## src/rtl/rf_wb_pkg.sv

```systemverilog
// Shared types for the register-file writeback queue: selector encodings,
// the link-register address and the default-width queue entry.
package rf_wb_pkg;

  localparam int unsigned RF_AW = 5;
  localparam int unsigned RF_DW = 32;

  localparam logic [RF_AW-1:0] RA_ADDR = 5'd31;

  typedef enum logic [1:0] {
    DST_RT     = 2'd0,
    DST_RD     = 2'd1,
    DST_RA     = 2'd2,
    DST_RT_ALT = 2'd3
  } dst_sel_e;

  typedef enum logic [1:0] {
    SRC_MEM  = 2'd0,
    SRC_LINK = 2'd1,
    SRC_ALU  = 2'd2,
    SRC_NONE = 2'd3
  } src_sel_e;

  typedef struct packed {
    logic [RF_AW-1:0] dst;
    logic [RF_DW-1:0] data;
  } wb_entry_t;

endpackage

```

## src/rtl/rf_wb_entry_fmt.sv

```systemverilog
// Combinational formatting of a completed result into a queue entry:
// destination register (rt/rd/r31) and write data (mem/link/alu).
module rf_wb_entry_fmt
  import rf_wb_pkg::*;
#(
  parameter int unsigned AW = 5,
  parameter int unsigned DW = 32
) (
  input  logic [1:0]    dstSel,
  input  logic [AW-1:0] rt,
  input  logic [AW-1:0] rd,
  input  logic [1:0]    srcSel,
  input  logic [DW-1:0] memData,
  input  logic [DW-1:0] linkData,
  input  logic [DW-1:0] aluData,
  output logic [AW-1:0] dst,
  output logic [DW-1:0] data
);

  always_comb begin
    dst = rt;
    case (dst_sel_e'(dstSel))
      DST_RD:  dst = rd;
      DST_RA:  dst = AW'(RA_ADDR);
      default: dst = rt;
    endcase
  end

  // The unused source code yields zero rather than a stale operand.
  always_comb begin
    data = '0;
    case (src_sel_e'(srcSel))
      SRC_MEM:  data = memData;
      SRC_LINK: data = linkData;
      SRC_ALU:  data = aluData;
      default:  data = '0;
    endcase
  end

endmodule

```

## src/rtl/rf_writeback_queue.sv

```systemverilog
// Register-file writeback queue: buffers completed results, drains one write
// per cycle in FIFO order and flags RAW hazards on rs/rt.
// Optional forwarding outputs are enabled by defining RF_WBQ_FORWARD_EN.
module rf_writeback_queue
  import rf_wb_pkg::*;
#(
  parameter int unsigned DEPTH = 4,
  parameter int unsigned AW    = 5,
  parameter int unsigned DW    = 32,
  localparam int unsigned CW   = $clog2(DEPTH) + 1
) (
  input  logic          clk,
  input  logic          rst,
  input  logic          in_valid,
  output logic          in_ready,
  input  logic [1:0]    in_dst_sel,
  input  logic [AW-1:0] in_rt,
  input  logic [AW-1:0] in_rd,
  input  logic [1:0]    in_src_sel,
  input  logic [DW-1:0] in_mem_data,
  input  logic [DW-1:0] in_link_data,
  input  logic [DW-1:0] in_alu_data,
  input  logic          wb_stall,
  input  logic [AW-1:0] rs_addr,
  input  logic [AW-1:0] rt_addr,
  output logic          rs_pending,
  output logic          rt_pending,
  output logic          RegWrite,
  output logic [AW-1:0] WriteRegister,
  output logic [DW-1:0] WriteData,
  output logic [CW-1:0] count
`ifdef RF_WBQ_FORWARD_EN
  ,
  output logic [DW-1:0] rs_fwd_data,
  output logic [DW-1:0] rt_fwd_data
`endif
);

  localparam int unsigned PW = $clog2(DEPTH);

  logic [AW-1:0] dstMem  [DEPTH];
  logic [DW-1:0] dataMem [DEPTH];
  logic [PW-1:0] wrPtr;
  logic [PW-1:0] rdPtr;
  logic [CW-1:0] occ;

  logic [AW-1:0] fmtDst;
  logic [DW-1:0] fmtData;
  logic          full;
  logic          empty;
  logic          doPush;
  logic          doStore;
  logic          doPop;

  rf_wb_entry_fmt #(
    .AW (AW),
    .DW (DW)
  ) u_fmt (
    .dstSel   (in_dst_sel),
    .rt       (in_rt),
    .rd       (in_rd),
    .srcSel   (in_src_sel),
    .memData  (in_mem_data),
    .linkData (in_link_data),
    .aluData  (in_alu_data),
    .dst      (fmtDst),
    .data     (fmtData)
  );

  assign full     = (occ == CW'(DEPTH));
  assign empty    = (occ == '0);
  assign in_ready = !full;
  assign count    = occ;

  // A write to r0 completes the handshake but never occupies a slot.
  assign doPush  = in_valid && in_ready;
  assign doStore = doPush && (fmtDst != '0);

  assign RegWrite      = !empty && !wb_stall;
  assign doPop         = RegWrite;
  assign WriteRegister = empty ? '0 : dstMem[rdPtr];
  assign WriteData     = empty ? '0 : dataMem[rdPtr];

  always_ff @(posedge clk or posedge rst) begin
    if (rst) begin
      wrPtr <= '0;
      rdPtr <= '0;
      occ   <= '0;
    end else begin
      if (doStore) begin
        wrPtr <= wrPtr + PW'(1);
      end
      if (doPop) begin
        rdPtr <= rdPtr + PW'(1);
      end
      occ <= occ + CW'(doStore) - CW'(doPop);
    end
  end

  always_ff @(posedge clk) begin
    if (doStore) begin
      dstMem[wrPtr]  <= fmtDst;
      dataMem[wrPtr] <= fmtData;
    end
  end

  // Walk occupied slots oldest-to-youngest so the last match is the youngest.
  logic          rsHit;
  logic          rtHit;
`ifdef RF_WBQ_FORWARD_EN
  logic [DW-1:0] rsHitData;
  logic [DW-1:0] rtHitData;
`endif

  always_comb begin
    logic [PW-1:0] idx;
    idx   = '0;
    rsHit = 1'b0;
    rtHit = 1'b0;
`ifdef RF_WBQ_FORWARD_EN
    rsHitData = '0;
    rtHitData = '0;
`endif
    for (int unsigned k = 0; k < DEPTH; k++) begin
      idx = rdPtr + PW'(k);
      if (CW'(k) < occ) begin
        if (dstMem[idx] == rs_addr) begin
          rsHit = 1'b1;
`ifdef RF_WBQ_FORWARD_EN
          rsHitData = dataMem[idx];
`endif
        end
        if (dstMem[idx] == rt_addr) begin
          rtHit = 1'b1;
`ifdef RF_WBQ_FORWARD_EN
          rtHitData = dataMem[idx];
`endif
        end
      end
    end
  end

  assign rs_pending = rsHit && (rs_addr != '0);
  assign rt_pending = rtHit && (rt_addr != '0);

`ifdef RF_WBQ_FORWARD_EN
  assign rs_fwd_data = rs_pending ? rsHitData : '0;
  assign rt_fwd_data = rt_pending ? rtHitData : '0;
`endif

  assert property (@(posedge clk) disable iff (rst) occ <= CW'(DEPTH));
  assert property (@(posedge clk) disable iff (rst) RegWrite |-> (WriteRegister != '0));

endmodule
```

## config.mk

```make
export PLATFORM = ihp-sg13g2
export DESIGN_NAME = rf_writeback_queue
export DESIGN_NICKNAME = d
export VERILOG_FILES = /design/src/rtl/rf_wb_pkg.sv /design/src/rtl/rf_wb_entry_fmt.sv /design/src/rtl/rf_writeback_queue.sv
export SDC_FILE = /design/constraint.sdc
export NUM_CORES = 1
export LEC_CHECK = 0
export BUFFER_PORTS_ARGS = -buffer_cell sg13g2_buf_4
export CAP_MARGIN = 30
export CORE_ASPECT_RATIO = 1.5
export CORE_UTILIZATION = 32
export DETAILED_ROUTE_END_ITERATION = 7
export PLACE_DENSITY = 0.62
export SETUP_SLACK_MARGIN = 0.1
export SYNTH_ARGS = -nofsm -noshare
export SYNTH_HDL_FRONTEND = slang
export SYNTH_SLANG_ARGS = --single-unit
```

## constraint.sdc

```tcl
create_clock -name clk -period 1.95 [get_ports clk]
set_input_delay 0.2925 -clock clk [delete_from_list [all_inputs] [get_ports clk]]
set_output_delay 0.2925 -clock clk [all_outputs]
set_load 0.02 [all_outputs]
```

==> impl_metrics.env, run 1 <==
export IMPL_status="complete, but fails checks"
export IMPL_violations="fanout limit, setup timing"
export IMPL_cts_root_buf="buf_8"
export IMPL_seqPwrFrac_pct=40.9
export IMPL_sw_frac_of_total_pct=27.7
export IMPL_drv_fanout=1
export IMPL_netlist_area_sq_um=16100
export IMPL_max_slew_worst_pin_slew_ns=0.344
export IMPL_die_width_microns=218
export IMPL_wl_per_cell_microns=28.1
export IMPL_post_route_period_util_pct=102
export IMPL_synth_common_cells="dfrbpq_1 (155), o21ai_1 (89), nor2_1 (75)"
export IMPL_route_detailed_drc=0
export IMPL_rows=72
export IMPL_cts_buffers=49
export IMPL_gr_total_overflow=0
export IMPL_cts_sinks=155
export IMPL_finalHoldViolations=0
export IMPL_arrival_ns=1.69
export IMPL_fmax_mhz=504
export IMPL_synth_area_leader_cell="dfrbpq_1"
export IMPL_vias=6885
export IMPL_die_y_microns=309
export IMPL_io_pins=168
export IMPL_power_density_nw_per_um2=802
export IMPL_fin_worst_skew_ns=0.00496
export IMPL_syn_to_final_growth_pct=31.3
export IMPL_drive_gt1_share_pct=24.5
export IMPL_ys_seq_area_share_pct=47.3
export IMPL_ys_flop_type="dfrbpq_1"
export IMPL_critPathRequiredTime_ns=1.66
export IMPL_syn_area_per_cell_sq_um=19.4
export IMPL_worstSetupEndpointType="output port"
export IMPL_dieArea_sq_um=67400
export IMPL_critPathKind="reg -> out"
export IMPL_comb_power_share_pct=38.2
export IMPL_switchingPower_mw=4.69
export IMPL_r2r_cells=8
export IMPL_route_antenna_remaining_nets=0
export IMPL_slew_headroom_pct=86.3
export IMPL_setup_violations=2
export IMPL_reg2reg_to="dataMem[0][8]"
export IMPL_maxSlewViolCount=0
export IMPL_crit_reg2reg_launch="count[0]"
export IMPL_cts_tree="done"
export IMPL_vdd_ir_drop_worst_mv=9.38
export IMPL_ys_seq_elements=155
export IMPL_hold_path_endpoint="rdPtr[0]"
export IMPL_rsz0062_at_grt="true"
export IMPL_tap_cells=0
export IMPL_antenna_found_initial=0
export IMPL_cp_start_kind="flip-flop"
export IMPL_internal_power_mw=12.2
export IMPL_ys_types=30
export IMPL_min_delay_path_depth=3
export IMPL_leakage_nw=1930
export IMPL_regToRegSetupSlack_ns=0.45
export IMPL_grt_pass1_wl_mm=52.0
export IMPL_synth_top_cell_area_share_pct=47.3
export IMPL_insertion_delay_ns=0.37
export IMPL_placed_area_sq_um=19300
export IMPL_holdCritPathClass="in -> reg"
export IMPL_yosysMostFrequentCell="dfrbpq_1"
export IMPL_final_nets=1347
export IMPL_cts_htree_levels=5
export IMPL_gp_congestion=0.558
export IMPL_grt_pass1_vias=7292
export IMPL_coreArea_sq_um=49600
export IMPL_post_drt_via_cell_ratio=5.62
export IMPL_final_area_sq_um=21100
export IMPL_grtUsageTotal_pct=6.84
export IMPL_min_period_ns=1.98
export IMPL_synth_area_leaders="dfrbpq_1 (47%), mux4_1 (8.5%), mux2_1 (8.4%)"
export IMPL_wirelength_mm=34.5
export IMPL_dpl_hpwl_mm=27.7
export IMPL_holdBufCountCts=0
export IMPL_drtPass1Iterations=4
export IMPL_clk_pin_slew_ns=0.02
export IMPL_synth_cells=828
export IMPL_diodes=0
export IMPL_yosys_warnings=1
export IMPL_cts_buffer_depth=3
export IMPL_pwr_share_clk_pct=20.8
export IMPL_fin_cells=1226
export IMPL_grt_max_degree=17
export IMPL_path_max_fanout=8
export IMPL_timing_final_ws_setup_ns=-0.0347
export IMPL_start_util_pct=32.3
export IMPL_drt_iter0_markers=295
export IMPL_post_place_cells=1167
export IMPL_worstHoldStart="wb_stall"
export IMPL_cap_violations=0
export IMPL_port_buffers=167
==> final cells by class <==
type                            instances  area (sq um)
Fill cell                            3015         28600
Multi-Input combinational cell        588          7380
Inverter                                8          43.5
Tie cell                              148          1070
Clock buffer                           49          1500
Sequential cell                       155          7600
Clock inverter                          5          27.2
Timing Repair Buffer                  273          3450
==> registers in the layout (all words and copies together) (netlist names) <==
name,cells
rdPtr,2
dstMem,20
dataMem,128
count,3
wrPtr,2
==> placed cells by master, fill, tap and decap left out, types with 36 or more instances in the layout <==
cell type | netlist | final
nor2b_1 | 40 | 39
buf_4 | 14 | 173
dfrbpq_1 | 155 | 153
a21oi_1 | 67 | 67
nor2_1 | 75 | 75
tiehi | 1 | 148
a22oi_1 | 39 | 39
nand2_1 | 48 | 48
buf_8 | 15 | 44
mux4_1 | 36 | 36
o21ai_1 | 89 | 89
mux2_1 | 74 | 73
buf_1 | 27 | 68
==> how the worst max path moves through the flow <==
stage,startpoint,to,slack [ns],depth (start not counted)
3_3_place_gp,rdPtr[0],rs_pending,0.1,8
6_report,rdPtr[0],rt_pending,-0.03,8
4_1_cts,rdPtr[0],rt_pending,-0.08,8
5_1_grt,rdPtr[0],rs_pending,-0.18,8
2_1_floorplan,rdPtr[0],rt_pending,0.42,7
3_5_place_dp,in_dst_sel[0],dataMem[0][8],0.07,10
==> logic make-up after synthesis <==
logic type	Yosys count	share of synthesized area, %
XOR/XNOR	47	4.25
AO/OA/AOI/OAI	197	11.6
buffers and inverters	84	7.22
flip-flops	155	47.3
AND/OR/NAND/NOR	233	12.5
other	1	0.0452
multiplexers	111	17.0
==> worst max-delay path, cell delays in order (launching register included) <==
cell and delay, ns:
dfrbpq_2 0.24, buf_8 0.12, buf_2 0.09, mux4_1 0.26, xnor2_1 0.12, nor4_2 0.16
a22oi_1 0.10, a22oi_1 0.10, buf_4 0.13
==> through the flow <==
step | hold WS [ns] | utilization [%] | total power, mW | setup TNS [ns] | setup WS [ns]
finish | 0.159 | 42.5 | 16.9 | -0.0658 | -0.0347
global route | 0.125 | 42.5 | 17.8 | -0.324 | -0.180
CTS | 0.145 | 42.3 | 17.0 | -0.147 | -0.0759
detailed placement | 0.276 | 38.9 | 13.3 | 0 | 0.0692
global placement | 0.270 | 38.9 | 13.2 | 0 | 0.0990
floorplan | 0.262 | - | 11.3 | 0 | 0.425
==> metal layers <==
layer | routed length (microns) | share of wire (%) | track usage (%)
Metal2 | 20400 | 59 | 18.4
Metal3 | 13600 | 39 | 9.83
Metal4 | 489 | 1.4 | 0.0992
Metal5 | 0 | 0 | 0
==> power by group through the flow <==
| stage | clock network, mW | registers (mW) | logic (mW) |
|---|---|---|---|
| floorplan | 0 | 6.73 | 4.55 |
| global placement | 0 | 6.94 | 6.23 |
| detailed placement | 0 | 6.98 | 6.30 |
| CTS | 3.57 | 6.95 | 6.47 |
| global route | 3.72 | 7.05 | 7.03 |
| finish | 3.53 | 6.93 | 6.46 |
==> repair_timing <==
item / CTS / global route
pin swaps: 2 / 3
setup buffers: 1 / 4
gates resized for setup: 25 / 7
gates cloned: 0 / 0
setup endpoints to repair: 32 / 32
(Power assumes the default switching activity.)
==> run 2: changes to the inputs <==
Settings changed: GPL_TIMING_DRIVEN set to 0, REMOVE_ABC_BUFFERS set to 1.
==> run 2 against run 1 <==
- the run still ends with fanout limit, setup timing unresolved
- critical path depth increased by 1
- hold slack worse by 0.037 ns
- sequential power is 0.7% lower
- sequential cell count stayed put
- maximum frequency fell by 2.9%
- design area up 1.1%
- critical endpoint is now rs_pending
==> impl_metrics.env, run 2 (synthesized netlist as in run 1, its figures left out) <==
export IMPL_power_density_nw_per_um2=811
export IMPL_worstSetupEndpointType="output port"
export IMPL_gr_total_overflow=0
export IMPL_cts_sinks=155
export IMPL_final_nets=1351
export IMPL_slew_headroom_pct=87.4
export IMPL_largest_reg_flops=128
export IMPL_final_common_cell="buf_4"
export IMPL_wirelength_metal2_mm=21.1
export IMPL_post_route_period_util_pct=105
export IMPL_crit_path_max_incr_delay_ns=0.23
export IMPL_fin_cells=1230
export IMPL_leakage_nw=1920
export IMPL_vdd_ir_drop_worst_mv=11.8
export IMPL_insertion_delay_ns=0.38
export IMPL_violations="fanout limit, setup timing"
export IMPL_path_max_fanout=8
export IMPL_cts_root_buf="buf_8"
export IMPL_grt_pass1_vias=7419
export IMPL_gp_congestion=0.530
export IMPL_wirelength_mm=37.1
export IMPL_cap_violations=0
export IMPL_drtPass1Iterations=4
export IMPL_post_drt_via_cell_ratio=5.68
export IMPL_regMostFlops="dataMem"
export IMPL_worst_path_buf_inv=3
export IMPL_finalHoldViolations=0
export IMPL_antenna_found_initial=0
export IMPL_timing_final_ws_setup_ns=-0.0938
export IMPL_cts_buffers=49
export IMPL_critPathKind="reg -> out"
export IMPL_rsz0062_at_grt="true"
export IMPL_io_pins=168
export IMPL_die_width_microns=218
export IMPL_diodes=0
export IMPL_drive_gt1_share_pct=25.8
export IMPL_dr_wl_metal4_microns=601
export IMPL_wl_metal3_mm=15.4
export IMPL_grt_max_degree=17
export IMPL_post_place_cells=1158
export IMPL_die_y_microns=309
export IMPL_critPathRequiredTime_ns=1.66
export IMPL_grtUsageTotal_pct=7.39
export IMPL_route_antenna_remaining_nets=0
export IMPL_fmax_mhz=489
export IMPL_max_slew_worst_pin_slew_ns=0.316
export IMPL_coreArea_sq_um=49600
export IMPL_vias=6991
export IMPL_arrival_ns=1.75
export IMPL_dieArea_sq_um=67400
export IMPL_status="complete, but fails checks"
export IMPL_rows=72
export IMPL_cts_htree_levels=5
export IMPL_route_detailed_drc=0
export IMPL_crit_chain="buf_16, buf_8, mux2_2, xor2_1, nor4_2, mux2_1, a22oi_1, o21ai_1, buf_4"
export IMPL_port_buffers=167
export IMPL_dpl_hpwl_mm=29.8
export IMPL_regToRegSetupSlack_ns=0.27
export IMPL_cts_tree="done"
export IMPL_final_cell_mix="buf_4 (169), dfrbpq_1 (153), tiehi (148), o21ai_1 (89), nor2_1 (72)"
export IMPL_final_area_sq_um=21300
export IMPL_min_period_ns=2.04
export IMPL_fin_worst_skew_ns=0.0123
export IMPL_holdCritPathClass="in -> reg"
export IMPL_cts_buffer_depth=3
export IMPL_syn_to_final_growth_pct=32.7
export IMPL_cpLargestDelayFamily="multiplexers"
export IMPL_clk_pin_slew_ns=0.03
export IMPL_setup_violations=2
export IMPL_holdBufCountCts=0
export IMPL_cp_start_kind="flip-flop"
export IMPL_cp_slowest_cell="dfrbpq_2"
export IMPL_start_util_pct=32.3
export IMPL_placed_area_sq_um=19100
export IMPL_drt_iter0_markers=355
export IMPL_timing_hold_ws_ns=0.121
export IMPL_grt_pass1_wl_mm=55.3
export IMPL_tap_cells=0
export IMPL_wl_per_cell_microns=30.2
export IMPL_maxSlewViolCount=0
export IMPL_drv_fanout=1
[run 2: worst paths after layout]
check                                    start              to  cells after the start
max in group asynchronous                  rst        count[1]                      2
worst max register to register        count[0]    dstMem[1][1]                      8
worst min-delay path                  wb_stall        rdPtr[0]                      3
worst min register to register  dataMem[1][15]  dataMem[1][15]                      2
min in group asynchronous                  rst        rdPtr[0]                      2
worst max-delay path                  rdPtr[0]      rs_pending                      9
[run 2: final cells by class]
| class | instances | area [sq um] |
|---|---|---|
| fill | 3005 | 28300 |
| sequential | 155 | 7600 |
| multi-input combinational | 588 | 7420 |
| timing repair buffer | 277 | 3650 |
| clock buffer | 49 | 1500 |
| tie | 148 | 1070 |
| inverter | 8 | 43.5 |
| clock inverter | 5 | 27.2 |
[run 2: power breakdown]
part           switching (mW)  internal (mW)
clock network            1.10           2.44
registers               0.557           6.32
logic                    3.15           3.72
total                    4.81           12.5
[run 2: metrics by stage]
stage	power, mW	worst slack [ns]	utilization, %	TNS, ns
2_1_floorplan	11.1	-0.812	-	-69.23
3_3_place_gp	13.3	-2.19	37.1	-321.14
3_5_place_dp	13.2	-0.731	38.5	-46.87
4_1_cts	17.2	-0.134	42.5	-0.266
5_1_grt	18.2	-0.202	42.9	-0.384
6_report	17.3	-0.0938	42.9	-0.178
[run 2: repair_timing]
item,4_1_cts,5_1_grt
endpoints found under the setup margin,93,74
gates cloned,0,0
setup buffers,14,4
endpoints found under the hold margin,0,0
pin swaps,15,9
gates resized for setup,68,34
[run 2: worst min-delay path: stages]
cell    delay [ns]
buf_4         0.07
nor2_2        0.05
xor2_1        0.06
[run 2: layer usage]
layer   GRT usage [%]  vias to the layer above  share of wire (%)
Metal3           11.0                       71                 41
Metal2           19.4                     3174                 57
Metal4          0.192                        0                1.6
Metal5              0                        -                  0
Metal1              -                     3746                  -
